$ cat config.mk
export PLATFORM = asap7
export DESIGN_NAME = dmem_arbiter_flat
export DESIGN_NICKNAME = d
export VERILOG_FILES = /design/src/rtl/dmem_arbiter_if.sv /design/src/rtl/dmem_arbiter.sv /design/src/flat_wrapper.sv
export SDC_FILE = /design/constraint.sdc
export NUM_CORES = 1
export LEC_CHECK = 0
export BUFFER_PORTS_ARGS = -buffer_cell BUFx2_ASAP7_75t_R
export CAP_MARGIN = 10
export CORE_ASPECT_RATIO = 2
export CORE_MARGIN = 1.5
export CORE_UTILIZATION = 31
export CORNER = BC
export DETAILED_ROUTE_END_ITERATION = 7
export GPL_ROUTABILITY_DRIVEN = 0
export SETUP_SLACK_MARGIN = 5.0
export SLEW_MARGIN = 10
export SYNTH_ARGS = -nofsm -noshare
export SYNTH_HDL_FRONTEND = slang
export SYNTH_SLANG_ARGS = --single-unit
$ cat constraint.sdc
# times in ps, capacitances in fF
create_clock -name clk -period 410 [get_ports clk]
set_input_delay 20.5 -clock clk [delete_from_list [all_inputs] [get_ports clk]]
set_output_delay 20.5 -clock clk [all_outputs]
set_load 5 [all_outputs]
$ cat src/rtl/dmem_arbiter_if.sv
// Per-master request/grant bus between one memory client and dmem_arbiter.
// The client drives the request side; the arbiter answers with gnt and the
// registered read return (rvalid/rdata).
interface dmem_arbiter_if #(
    parameter int ADDR_BITS = 22,
    parameter int DATA_BITS = 32
);
    logic                 req;
    logic                 we;
    logic [ADDR_BITS-1:0] addr;
    logic [DATA_BITS-1:0] wdata;
    logic                 gnt;
    logic                 rvalid;
    logic [DATA_BITS-1:0] rdata;

    modport master (output req, we, addr, wdata, input gnt, rvalid, rdata);
    modport slave  (input req, we, addr, wdata, output gnt, rvalid, rdata);
endinterface

$ cat src/rtl/dmem_arbiter.sv
// Two-master round-robin arbiter and clear sequencer for the single-port dmem.
// After reset every implemented word is written with zero (one word per
// cycle); only then are masters granted. Grants are combinational in the
// request cycle, reads return one cycle later on the granted master's port.
// The memory array itself is never reset; this sweep is what clears it.
module dmem_arbiter #(
    parameter int ADDR_BITS = 22,
    parameter int DEPTH     = 1024,
    parameter int DATA_BITS = 32
) (
    input  logic                 clk,
    input  logic                 reset,
    dmem_arbiter_if.slave        m0,
    dmem_arbiter_if.slave        m1,
    output logic [ADDR_BITS-1:0] mem_addr,
    output logic [DATA_BITS-1:0] mem_din,
    output logic                 mem_we,
    input  logic [DATA_BITS-1:0] mem_dout,
    output logic                 init_done
);
    // Highest implemented word; compared with <= so DEPTH == 2**ADDR_BITS still fits.
    localparam logic [ADDR_BITS-1:0] LAST_ADDR = ADDR_BITS'(DEPTH - 1);

    typedef enum logic {
        S_INIT,
        S_RUN
    } state_t;

    state_t               state;
    state_t               state_next;
    logic [ADDR_BITS-1:0] sweep_cnt;
    logic [ADDR_BITS-1:0] last_addr;   // address bus holds this while idle
    logic                 rr;          // tie winner: 0 = m0, 1 = m1
    logic                 g0;
    logic                 g1;
    logic [ADDR_BITS-1:0] sel_addr;
    logic                 sel_we;
    logic                 in_range;

    // Next state, grant decision and memory-side drive.
    always_comb begin
        // NOTE: every signal gets a default first so no branch can leave one unassigned and infer a latch.
        state_next = state;
        g0         = 1'b0;
        g1         = 1'b0;
        sel_addr   = m0.addr;
        sel_we     = 1'b0;
        in_range   = 1'b0;
        mem_addr   = last_addr;
        mem_din    = '0;
        mem_we     = 1'b0;
        case (state)
            S_INIT: begin
                mem_addr = sweep_cnt;
                mem_we   = !reset;
                if (sweep_cnt == LAST_ADDR) begin
                    state_next = S_RUN;
                end
            end
            S_RUN: begin
                g0 = m0.req && (!m1.req || !rr);
                g1 = m1.req && (!m0.req || rr);
                if (g0 || g1) begin
                    sel_addr = g1 ? m1.addr : m0.addr;
                    sel_we   = g1 ? m1.we : m0.we;
                    in_range = (sel_addr <= LAST_ADDR);
                    mem_addr = sel_addr;
                    mem_din  = g1 ? m1.wdata : m0.wdata;
                    mem_we   = sel_we && in_range;   // out-of-range writes are dropped
                end
            end
            default: state_next = S_INIT;
        endcase
    end

    assign m0.gnt = g0;
    assign m1.gnt = g1;

    // State register: clear sweep first, then normal arbitration.
    always_ff @(posedge clk or posedge reset) begin
        if (reset) begin
            state <= S_INIT;
        end else begin
            // NOTE: sequential state uses non-blocking assignments so every flop samples pre-edge values.
            state <= state_next;
        end
    end

    // Sweep counter, round-robin pointer, idle address hold and done flag.
    always_ff @(posedge clk or posedge reset) begin
        if (reset) begin
            sweep_cnt <= '0;
            rr        <= 1'b0;
            last_addr <= '0;
            init_done <= 1'b0;
        end else begin
            init_done <= (state_next == S_RUN);
            if (state == S_INIT) begin
                last_addr <= sweep_cnt;
                if (sweep_cnt != LAST_ADDR) begin
                    sweep_cnt <= sweep_cnt + 1'b1;
                end
            end else if (g0 || g1) begin
                last_addr <= sel_addr;
                rr        <= g0;   // the other master wins the next tie
            end
        end
    end

    // Read return: capture dmem output at the grant edge, pulse rvalid once.
    always_ff @(posedge clk or posedge reset) begin
        if (reset) begin
            m0.rvalid <= 1'b0;
            m0.rdata  <= '0;
            m1.rvalid <= 1'b0;
            m1.rdata  <= '0;
        end else begin
            m0.rvalid <= g0 && !m0.we;
            m1.rvalid <= g1 && !m1.we;
            if (g0 && !m0.we) begin
                m0.rdata <= in_range ? mem_dout : '0;
            end
            if (g1 && !m1.we) begin
                m1.rdata <= in_range ? mem_dout : '0;
            end
        end
    end
endmodule

$ cat src/flat_wrapper.sv
// flat-port wrapper written by rule: the top's interface ports become plain ports
module dmem_arbiter_flat 
#(
    parameter int ADDR_BITS = 22,
    parameter int DEPTH     = 1024,
    parameter int DATA_BITS = 32
)
  (clk, reset, mem_addr, mem_din, mem_we, mem_dout, init_done, m0_req, m0_we, m0_addr, m0_wdata, m0_gnt, m0_rvalid, m0_rdata, m1_req, m1_we, m1_addr, m1_wdata, m1_gnt, m1_rvalid, m1_rdata);
  dmem_arbiter_if #(.ADDR_BITS(ADDR_BITS), .DATA_BITS(DATA_BITS)) m0_i ();
  dmem_arbiter_if #(.ADDR_BITS(ADDR_BITS), .DATA_BITS(DATA_BITS)) m1_i ();
  input  logic clk;
  input  logic reset;
  output logic [ADDR_BITS-1:0] mem_addr;
  output logic [DATA_BITS-1:0] mem_din;
  output logic mem_we;
  input  logic [DATA_BITS-1:0] mem_dout;
  output logic init_done;
  input wire logic [$bits(m0_i.req)-1:0] m0_req;
  input wire logic [$bits(m0_i.we)-1:0] m0_we;
  input wire logic [$bits(m0_i.addr)-1:0] m0_addr;
  input wire logic [$bits(m0_i.wdata)-1:0] m0_wdata;
  output wire logic [$bits(m0_i.gnt)-1:0] m0_gnt;
  output wire logic [$bits(m0_i.rvalid)-1:0] m0_rvalid;
  output wire logic [$bits(m0_i.rdata)-1:0] m0_rdata;
  input wire logic [$bits(m1_i.req)-1:0] m1_req;
  input wire logic [$bits(m1_i.we)-1:0] m1_we;
  input wire logic [$bits(m1_i.addr)-1:0] m1_addr;
  input wire logic [$bits(m1_i.wdata)-1:0] m1_wdata;
  output wire logic [$bits(m1_i.gnt)-1:0] m1_gnt;
  output wire logic [$bits(m1_i.rvalid)-1:0] m1_rvalid;
  output wire logic [$bits(m1_i.rdata)-1:0] m1_rdata;
  assign m0_i.req = m0_req;
  assign m0_i.we = m0_we;
  assign m0_i.addr = m0_addr;
  assign m0_i.wdata = m0_wdata;
  assign m0_gnt = m0_i.gnt;
  assign m0_rvalid = m0_i.rvalid;
  assign m0_rdata = m0_i.rdata;
  assign m1_i.req = m1_req;
  assign m1_i.we = m1_we;
  assign m1_i.addr = m1_addr;
  assign m1_i.wdata = m1_wdata;
  assign m1_gnt = m1_i.gnt;
  assign m1_rvalid = m1_i.rvalid;
  assign m1_rdata = m1_i.rdata;
  dmem_arbiter #(.ADDR_BITS(ADDR_BITS), .DEPTH(DEPTH), .DATA_BITS(DATA_BITS)) u_core (.clk(clk), .reset(reset), .m0(m0_i), .m1(m1_i), .mem_addr(mem_addr), .mem_din(mem_din), .mem_we(mem_we), .mem_dout(mem_dout), .init_done(init_done));
endmodule
After elaboration in Yosys (flattened, before gate mapping)
Cells that the tools add are included.

storage, ports and cells
  bits in read-only memories = 0
  RAM bits = 0
  register bits after elaboration = 112
  memories = 0
  word-level logic and storage cells = 50
  input port bits = 146
  output and inout bits = 124
  bits in latches = 0

cells by class
  bitwise gates (word level) = 1
  $mul = 0
  order comparisons = 1
  $add $sub $neg = 1
  reductions and logical operators = 17
  divide/modulo/power cells = 0
  mux-type cells = 19
  equal/unequal tests = 3
  shift-type cells = 0

operators by type and width
  kind                                                               count
  two-way mux 32 bit                                                 4
  two-way mux 22 bit                                                 5
  one-hot mux 22 bit (2 select lines)                                1
  adder 22 x 1 -> 22 bit (second input constant)                     1
  == test 22 x 10 -> 1 bit (second input constant)                   1
  less-or-equal comparator 22 x 10 -> 1 bit (second input constant)  1
  != test 22 x 10 -> 1 bit (second input constant)                   1
  two-way mux 1 bit                                                  8
  zero test 1 bit                                                    6
  logical AND 1 bit                                                  5
  logical OR 1 bit                                                   4
  AND reduction 2 bit                                                2
  != test 2 bit (second input constant)                              1
  one-hot mux 1 bit (2 select lines)                                 1
  NOT 1 bit                                                          1

Logic depth before layout (Yosys ltp)
Gate-level depths: netlist of the first run.

  depth after elaboration = 8
  gate-level depth with buffers = 7
  depth with buffers taken out = 5

Worst setup path before layout of the first run
Ideal clock, no wire load.

  kind = input to output
  start point = input port reset
  end point = output port mem_we
  path slack = 57.7 ps
  arrival = 331.8 ps
  required time = 389.5 ps
  buffers on the path = 0
  stages = 2
  cell sequence = INVx1 -> AO22x1

between the ends
  cells in the longest elaborated chain, start to end = 2

RTL lines
  what                                RTL line            text
  start, declared                     flat_wrapper.sv:12  input logic reset;
  zero test 1 bit (no line)           -
  one-hot mux 1 bit (2 select lines)  dmem_arbiter.sv:52  case (state)
  end, declared                       flat_wrapper.sv:15  output logic mem_we;

No other way between the ends.

Final worst setup path of the first run
  start point = register u_core.rr
  end point = output port mem_addr[10]

between the ends
  cells in the longest elaborated chain, start to end = 6
  elaborated cells between the ends (all ways) = 9
  those cells by class = mux: 3; reduce/logical: 6

RTL lines
  what                                   RTL line             text
  start, declared                        dmem_arbiter.sv:33   logic rr;
  start signal, assigned                 dmem_arbiter.sv:105  rr <= g0;
  zero test 1 bit                        dmem_arbiter.sv:61   g0 = m0.req && (!m1.req || !rr);
  logical OR 1 bit                       dmem_arbiter.sv:61
  logical AND 1 bit                      dmem_arbiter.sv:61
  logical OR 1 bit                       dmem_arbiter.sv:63   if (g0 || g1) begin
  two-way mux 22 bit *                   dmem_arbiter.sv:63
  one-hot mux 22 bit (2 select lines) *  dmem_arbiter.sv:52
  end, declared                          flat_wrapper.sv:13   output logic [ADDR_BITS-1:0] mem_addr;

Mark *: on every way between the ends. The rest lies on a longest branch, timed or not.

==> flow_metrics.tcl, run 1 <==
set metrics [dict create \
    port_buffers 269 \
    insertedDiodeCount 0 \
    cap_viol_max_count 0 \
    cts-resized-gates 0 \
    critPathArrivalTime_ps 317 \
    setup_tns_ps 0 \
    route.m3.wl_mm 1.353 \
    die_area_um2 414.3 \
    rsz0062_at_grt "no" \
    ys_top_cells_by_count "DFFASRHQNx1 (112), INVx1 (109), AO21x1 (72)" \
    cts_post_setup_buffers_inserted 0 \
    synth_flop_cell "DFFASRHQNx1" \
    p_sw_share_pct 32.00 \
    postSynthRegisterBits 112 \
    ant_nets 0 \
    worst_ep_required_time_ps 390 \
    crit_path_end_kind "output pin" \
    layout-drive-gt1-share_pct 41.65 \
    ys_async_sr_fraction_pct 100.0 \
    wl_m2_um 930 \
    post_drt_wl_per_cell_um 2.422 \
    num_vias 7898 \
    fin_total_pwr_uw 636.2 \
    outcome "complete, no violations" \
    globalRouteOverflowTotal 0 \
    hp-class "input port to register" \
    drt-initial-drc-count 217 \
    pwr_density_cell_nw_per_um2 5240 \
    cts.path.max_buffers 2 \
    clk_pin_slew_ps 16 \
    combPwrFrac_pct 16.3 \
    hpwl_mm 2.249 \
    clk_latency_ps 45 \
    cts_tree "built" \
    p_leak_nw 63.22 \
    avgSynthCellArea_um2 0.1387 \
    wl_m4_um 395 \
    synth.distinct_cells 30 \
    start_kind "register" \
    worst_slack_ps 72.99 \
    r2r_slack_ps 102 \
    wl_mm 2.897 \
    clock_power_share_pct 47.7 \
    crit_type "register to output pin" \
    die_height_um 27.32 \
    pre_cts_ws_ps 108.8 \
    drc 0 \
    crit_fanout 52 \
    num_rows 89 \
    synth_area_leaders "DFFASRHQNx1 (46%), AO32x1 (8.1%), AO21x1 (6.9%), AND2x2 (6.7%), AND3x1 (5.4%)" \
    synthMostInstantiatedCell "DFFASRHQNx1" \
    finClkSkew_ps 3.678 \
    htree_levels 3 \
    finalNetCount 1159 \
    syn_inst 661 \
    p_seq_share_pct 35.9 \
    routed_via_density 6.604 \
    cts_sinks 112 \
    p_int_uw 432.6 \
    core_um2 292.0 \
    cts_root_buffer "BUFx8" \
    grt_pass1_wl_mm 4.192 \
    ir_worst_vdd_mv 2.055 \
    worst_pin_slew_ps 154.2 \
    final_hold_viol_count 0 \
    min_period_over_period_pct 82.20 \
    p_switching_uw 203.6 \
    synth.yosys.warnings 1 \
    initial_core_util_pct 31.41 \
    syn_area_um2 91.71 \
    relSlewSlack_pct 51.80 \
    synth_area_leader_cell "DFFASRHQNx1" \
    grt_max_degree 59 \
    period_minus_slack_ps 337.0 \
    firstDrtPassIters 4 \
    slew_viol_final 0 \
    synth_top_area_share_pct 46.30 \
    cts-buffers-inserted 9 \
    grt_usage_pct 8.256 \
    syn_to_final_growth_pct 32.40 \
    synth_seq_area_share_pct 46.30 \
    maxClockFrequency_ghz 2.967 \
    grt_pass1_vias 7250 \
    setup_viol 0 \
    ios 270 \
    dieWidth_um 15.16 \
]
==> logic make-up after synthesis <==
group / after synthesis / synth area share [%]
buffers and inverters: 166 / 9.873
AND/OR/NAND/NOR: 179 / 17.52
other: 1 / 0.04769
flip-flops: 112 / 46.30
AO/OA/AOI/OAI: 187 / 23.39
XOR/XNOR: 16 / 2.878
==> cell type report <==
class / count / area, um^2
inverters: 109 / 4.782
fillers: 1586 / 170.5
clock inverters: 4 / 0.3791
multi-input cells: 382 / 40.15
clock buffers: 12 / 2.274
tie cells: 112 / 4.899
well taps: 178 / 5.190
flip-flops and latches: 112 / 42.46
repair buffers: 287 / 21.29
==> metal layers <==
metal / share of wire [%] / GRT usage (%) / vias to the layer above
M1: - / - / 2920
M2: 32 / 15.02 / 4254
M3: 47 / 16.49 / 570
M4: 14 / 5.179 / 154
M5: 7.5 / 4.009 / 0
M6: 0 / 0 / 0
M7: 0 / 0 / -
==> cells in the final DEF (no fill, tap or decap), types with 3 or more instances in the layout <==
| cell | netlist | routed |
|---|---|---|
| AO222x2 | 26 | 26 |
| DFFASRHQNx1 | 112 | 112 |
| BUFx8 | 0 | 9 |
| OR3x1 | 12 | 12 |
| AND2x2 | 70 | 70 |
| AND3x1 | 57 | 57 |
| XNOR2x2 | 11 | 11 |
| INVx1 | 109 | 108 |
| OR5x1 | 4 | 4 |
| NOR2x1 | 8 | 8 |
| OR4x1 | 9 | 9 |
| AO32x1 | 64 | 64 |
| AO21x1 | 72 | 72 |
| BUFx2 | 52 | 274 |
| XNOR2x1 | 5 | 5 |
| BUFx6f | 1 | 3 |
| TIEHIx1 | 1 | 112 |
| OAI21x1 | 8 | 8 |
| BUFx12 | 0 | 3 |
| OA211x2 | 7 | 7 |
| OR3x2 | 3 | 3 |
| AND4x1 | 3 | 3 |
| NAND2x1 | 11 | 11 |
| BUFx3 | 4 | 10 |
==> worst paths after layout <==
check / start / to / cells past startpoint
max: u_core.rr / mem_addr[10] / 7
min: mem_dout[6] / u_core.m1.rdata[6] / 3
max reg2reg: u_core.state / u_core.m1.rdata[29] / 5
min reg2reg: u_core.sweep_cnt[9] / u_core.sweep_cnt[9] / 1
max in group asynchronous: reset / u_core.m1.rdata[1] / 3
min in group asynchronous: reset / u_core.m0.rdata[31] / 3
==> critical path: stages (launching register included) <==
cell,delay (ps)
DFFASRHQNx1,52
NAND2x1,33
NAND2x1,31
BUFx3,50
AO21x1,29
OA211x2,24
AO21x1,16
BUFx2,20
==> registers in the layout, summed over array words and instances (netlist names) <==
| name | cells |
|---|---|
| u_core.m0.rvalid | 1 |
| u_core.m1.rdata | 32 |
| u_core.sweep_cnt | 22 |
| u_core.m1.rvalid | 1 |
| u_core.last_addr | 22 |
| u_core.m0.rdata | 32 |
| u_core.rr | 1 |
| u_core.state | 1 |
==> power by group through the flow <==
stage	registers, mW	clock network (mW)	logic [mW]
after floorplan	0.235	0	0.0638
final	0.229	0.304	0.104
after global placement	0.235	0	0.102
after detailed placement	0.235	0	0.103
after CTS	0.229	0.310	0.103
after global routing	0.228	0.321	0.109
==> per-stage QoR <==
step / std cells / instance area [um^2] / hold slack (ps) / util, %
6_report: 1196 / 121.4 / 3.075 / 41.59
3_5_place_dp: 1175 / 118.4 / 43.48 / 40.55
2_1_floorplan: 772 / 96.56 / 24.10 / -
3_3_place_gp: 1175 / 118.4 / 43.67 / 40.55
4_1_cts: 1192 / 121.1 / 0.7377 / 41.49
5_1_grt: 1196 / 121.4 / 0.3025 / 41.59
==> repair_timing <==
action                                 4_1_cts  5_1_grt
hold buffers                                 1        4
setup endpoints to repair                    0        0
endpoints found under the hold margin        1        4
(Power assumes the default switching activity.)
==> inputs of run 2 (changes only) <==
==> constraint.sdc (replaced) <==
# times in ps, capacitances in fF
create_clock -name clk -period 345 [get_ports clk]
set_input_delay 17.25 -clock clk [delete_from_list [all_inputs] [get_ports clk]]
set_output_delay 17.25 -clock clk [all_outputs]
set_load 5 [all_outputs]
==> run 2 against run 1 <==
  * Total power up 14%
  * Via count up 2.5%
  * Count of clock-buffer cells in the layout down 2
  * Worst hold slack worse by 0.076 ps
  * Sequential power up 19%
  * Die area unchanged
  * Clock power up 6.6%
  * Sequential share of layout area down 0.69 points
==> flow_metrics.tcl, run 2 (synthesized netlist as in run 1, its figures left out) <==
set metrics [dict create \
    outcome "complete, no violations" \
    cts_sinks 112 \
    rsz0062_at_grt "no" \
    hp-class "input port to register" \
    critPathMaxStageDelay_ps 52 \
    clock_power_share_pct 44.5 \
    p_seq_share_pct 37.4 \
    crit_family "simple AND/OR/NAND/NOR gates" \
    mostFrequentLayoutCell "BUFx2" \
    clk_latency_ps 44 \
    whs_path_depth 3 \
    routed_via_density 6.585 \
    htree_levels 3 \
    dieWidth_um 15.16 \
    reg2regPathDepth 7 \
    finClkSkew_ps 3.060 \
    grt_pass1_vias 7565 \
    post_drt_wl_per_cell_um 2.342 \
    top_regs "u_core.m0.rdata: 32 flops, u_core.m1.rdata: 32 flops" \
    p_int_uw 483.5 \
    reg2reg_from "u_core.rr" \
    crit_path_start "u_core.rr" \
    r2r_slack_ps 69 \
    crit_top_cell "AND3x1" \
    worst_ep_required_time_ps 328 \
    cts_root_buffer "BUFx8" \
    p_switching_uw 244.1 \
    setup_tns_ps 0 \
    combPwrFrac_pct 18.2 \
    whs_endpoint "u_core.last_addr[0]" \
    die_height_um 27.32 \
    layout-drive-gt1-share_pct 43.54 \
    crit_path_end_kind "output pin" \
    die_area_um2 414.3 \
    rr_endpoint "u_core.m0.rdata[6]" \
    start_kind "register" \
    hpwl_mm 2.249 \
    cts-buffers-inserted 9 \
    grt_usage_pct 8.244 \
    crit_type "register to output pin" \
    hold_path.startpoint "m0_addr[0]" \
    drt-initial-drc-count 180 \
    port_buffers 269 \
    ios 270 \
    slew_viol_final 0 \
    setup_viol 0 \
    firstDrtPassIters 4 \
    clk_pin_slew_ps 17 \
    min_period_over_period_pct 84.12 \
    dp_cells 1181 \
    pwr_density_cell_nw_per_um2 5875 \
    num_vias 8099 \
    critPathArrivalTime_ps 273 \
    final_cells 1230 \
    crit_buf_inv 2 \
    final_hold_viol_count 0 \
    grt_pass1_wl_mm 4.191 \
    wl_mm 2.881 \
    core_um2 292.0 \
    cap_viol_max_count 0 \
    final_cell_mix "BUFx2 (303), DFFASRHQNx1 (112), TIEHIx1 (112)" \
    ir_worst_vdd_mv 2.241 \
    globalRouteOverflowTotal 0 \
    finalNetCount 1194 \
    period_minus_slack_ps 290.2 \
    relSlewSlack_pct 51.66 \
    cts_post_setup_buffers_inserted 0 \
    maxClockFrequency_ghz 3.446 \
    critPathSlowestCell "DFFASRHQNx1" \
    initial_core_util_pct 31.41 \
    crit_fanout 57 \
    num_rows 89 \
    grt_max_degree 63 \
    ant_nets 0 \
    drc 0 \
    insertedDiodeCount 0 \
    path_cells "NAND2x1 > BUFx6f > AND3x1 > AO21x1 > AND3x1 > AO22x1 > BUFx2" \
    p_leak_nw 64.59 \
    worst_pin_slew_ps 154.7 \
    syn_to_final_growth_pct 35.06 \
    cts.path.max_buffers 2 \
    p_sw_share_pct 33.54 \
    cts_tree "built" \
]
run 2: layout make-up:
cell class,count,area (um^2)
fill,1531,168.1
tap,178,5.190
inverter,109,4.782
clock buffer,10,1.808
multi-input combinational,382,40.15
sequential,112,42.46
tie,112,4.899
clock inverter,5,0.6998
timing repair buffer,322,23.87
run 2: timing repair:
item	4_1_cts	5_1_grt
hold buffers	33	1
gates resized for setup	0	0
hold endpoints to repair	76	2
run 2: worst max path at each step:
| stage | to | slack [ps] | cells past startpoint |
|---|---|---|---|
| final | mem_we | 55 | 7 |
| after global routing | mem_we | 41 | 7 |
| after CTS | mem_we | 54 | 7 |
| after detailed placement | u_core.m1.rdata[6] | 82 | 7 |
| after global placement | u_core.m1.rdata[3] | 85 | 7 |
| after floorplan | u_core.m1.rdata[10] | 125 | 7 |
run 2: worst register-to-register path, stage delays in order, from the launching register on:
cell,delay (ps)
DFFASRHQNx1,52
NAND2x1,21
BUFx6f,30
AND3x1,38
AO21x1,12
AND3x1,34
BUFx6f,26
AO32x1,49
run 2: power by group through the flow:
stage | registers (mW) | logic, mW | clock network, mW
finish | 0.272 | 0.132 | 0.324
global route | 0.271 | 0.138 | 0.348
CTS | 0.272 | 0.132 | 0.333
detailed placement | 0.279 | 0.123 | 0
global placement | 0.279 | 0.122 | 0
floorplan | 0.279 | 0.0757 | 0
run 2: metrics by stage:
| stage | hold slack, ps | power [mW] | utilization, % | setup WS [ps] | instance area, um^2 |
|---|---|---|---|---|---|
| floorplan | 20.85 | 0.3552 | - | 125.0 | 96.58 |
| global placement | 32.27 | 0.4019 | 40.71 | 85.25 | 118.9 |
| detailed placement | 33.39 | 0.4024 | 40.71 | 82.09 | 118.9 |
| CTS | 0.06364 | 0.7370 | 42.40 | 53.94 | 123.8 |
| global route | 0.2504 | 0.7580 | 42.42 | 41.29 | 123.9 |
| finish | 2.998 | 0.7277 | 42.42 | 54.79 | 123.9 |
run 2: layer usage:
metal / routed length, um / GRT usage (%) / share of wire, %
M2: 948 / 15.41 / 33
M3: 1417 / 17.16 / 49
M4: 309 / 3.889 / 11
M5: 206 / 3.922 / 7.2
M6: 0 / 0 / 0
M7: 0 / 0 / 0
==> inputs of run 3 (changes only) <==
==> constraint.sdc (replaced) <==
# times in ps, capacitances in fF
create_clock -name clk -period 290 [get_ports clk]
set_input_delay 14.5 -clock clk [delete_from_list [all_inputs] [get_ports clk]]
set_output_delay 14.5 -clock clk [all_outputs]
set_load 5 [all_outputs]
==> run 3 against run 2 <==
  * Clock power rose by 25%
  * Global-route usage barely moved
  * Clock skew rose by 0.96 ps
  * Count of clock-buffer cells in the layout rose by 2
  * Cell area rose by 1.2%
==> flow_metrics.tcl, run 3 (synthesized netlist as in run 1, its figures left out) <==
set metrics [dict create \
    outcome "complete, no violations" \
    whs_endpoint "u_core.last_addr[9]" \
    stdcell_area_um2 125.3 \
    ios 270 \
    dpl_cell_area_um2 119.1 \
    top_layer_used "M5" \
    cap_viol_max_count 0 \
    start_kind "register" \
    maxClockFrequency_ghz 3.683 \
    top_regs "u_core.m0.rdata: 32 flops, u_core.m1.rdata: 32 flops" \
    period_minus_slack_ps 271.5 \
    port_buffers 269 \
    htree_levels 3 \
    whs_path_depth 3 \
    cts-buffers-inserted 9 \
    cts_sinks 112 \
    cts_tree "built" \
    clk_pin_slew_ps 16 \
    critPathMaxStageDelay_ps 46 \
    mostFrequentLayoutCell "BUFx2" \
    p_seq_share_pct 36.3 \
    num_vias 8139 \
    p_switching_uw 293.5 \
    critPathSlowestCell "DFFASRHQNx1" \
    layout-drive-gt1-share_pct 44.41 \
    globalRouteOverflowTotal 0 \
    grt_max_degree 65 \
    grt_usage_pct 8.248 \
    wl_m4_um 343 \
    combPwrFrac_pct 18.2 \
    insertedDiodeCount 0 \
    crit_fanout 52 \
    die_area_um2 414.3 \
    rr_endpoint "u_core.m1.rdata[0]" \
    cts.path.max_buffers 2 \
    relSlewSlack_pct 57.05 \
    clock_power_share_pct 45.5 \
    worst_pin_slew_ps 137.4 \
    p_sw_share_pct 32.93 \
    critPathArrivalTime_ps 257 \
    wl_m2_um 967 \
    r2r_slack_ps 23 \
    final_hold_viol_count 0 \
    dieWidth_um 15.16 \
    drc 0 \
    worst_ep_required_time_ps 276 \
    wl_mm 2.925 \
    path_cells "BUFx6f > NOR2x1 > BUFx3 > AO222x2 > BUFx2" \
    hold_path.startpoint "m0_addr[9]" \
    finClkSkew_ps 4.021 \
    syn_to_final_growth_pct 36.63 \
    slew_viol_final 0 \
    grt_pass1_vias 7483 \
    p_int_uw 597.5 \
    firstDrtPassIters 3 \
    clk_latency_ps 45 \
    final_cell_mix "BUFx2 (311), DFFASRHQNx1 (112), TIEHIx1 (112)" \
    reg2regPathDepth 7 \
    num_rows 89 \
    rsz0062_at_grt "no" \
    cts_root_buffer "BUFx8" \
    p_leak_nw 65.94 \
    min_period_over_period_pct 93.63 \
    drt-initial-drc-count 230 \
    hold-worst-slack_ps 3.847 \
    ant_nets 0 \
    ir_worst_vdd_mv 3.216 \
    pwr_density_cell_nw_per_um2 7111 \
    setup_viol 0 \
    initial_core_util_pct 31.41 \
    reg2reg_from "u_core.rr" \
    hpwl_mm 2.250 \
    post_drt_wl_per_cell_um 2.353 \
    finalNetCount 1206 \
    hp-class "input port to register" \
    core_um2 292.0 \
    grt_pass1_wl_mm 4.215 \
    routed_via_density 6.548 \
    crit_path_end_kind "output pin" \
    die_height_um 27.32 \
    crit_type "register to output pin" \
    setup_tns_ps 0 \
    route.m3.wl_mm 1.405 \
]
run 3: cell count changes in the layout (fill, tap and decap cells not counted):
cell	before	now
INVx5	0	1
NAND2x2	0	2
NAND2x1	11	9
BUFx8	9	10
BUFx6f	2	5
BUFx4f	0	1
BUFx3	17	18
BUFx2	303	311
INVx4	4	2
run 3: repair_timing:
item | CTS | global route
endpoints found under the hold margin | 82 | 2
endpoints found under the setup margin | 19 | 10
gates resized for setup | 2 | 1
pin swaps | 0 | 1
hold buffers | 39 | 2
setup buffers | 0 | 4
gates cloned | 0 | 0
run 3: power groups by stage:
stage | registers, mW | clock network [mW] | logic [mW]
final | 0.323 | 0.405 | 0.162
after global routing | 0.323 | 0.430 | 0.170
after CTS | 0.324 | 0.414 | 0.159
after detailed placement | 0.332 | 0 | 0.147
after global placement | 0.332 | 0 | 0.146
after floorplan | 0.332 | 0 | 0.0901
run 3: cell type report:
type                            instances  area [um^2]
Clock inverter                          4       0.6269
Multi-Input combinational cell        382        40.27
Clock buffer                           12        2.056
Tap cell                              178        5.190
Inverter                              109        4.782
Timing Repair Buffer                  334        25.02
Fill cell                            1573        166.7
Tie cell                              112        4.899
Sequential cell                       112        42.46
run 3: through the flow:
| step | util [%] | total power [mW] | cells | setup slack [ps] |
|---|---|---|---|---|
| floorplan | - | 0.4226 | 772 | 69.95 |
| global route | 42.92 | 0.9233 | 1243 | 7.788 |
| global placement | 40.80 | 0.4783 | 1182 | 36.20 |
| detailed placement | 40.80 | 0.4789 | 1182 | 32.22 |
| finish | 42.92 | 0.8911 | 1243 | 18.48 |
| CTS | 42.74 | 0.8966 | 1237 | 5.975 |
run 3: how the worst max path moves through the flow:
stage / from / end / cells past startpoint
floorplan: u_core.rr / u_core.m1.rdata[10] / 7
global placement: u_core.rr / u_core.m0.rdata[3] / 7
detailed placement: u_core.rr / u_core.m0.rdata[4] / 6
CTS: u_core.rr / mem_addr[11] / 7
global route: u_core.rr / mem_addr[10] / 7
finish: u_core.state / mem_addr[3] / 5
run 3: worst max-delay path: cells and delay by family (launching register included):
family                 cells  cell delay, ps
AND/OR/NAND/NOR            1              19
flip-flops                 1              46
buffers and inverters      3              81
AO/OA/AOI/OAI              1              46
run 3: routing by layer:
metal / global-route usage, % / vias up
M3: 16.70 / 548
M4: 4.357 / 149
M2: 15.55 / 4427
M7: 0 / -
M6: 0 / 0
M1: - / 3015
M5: 3.922 / 0
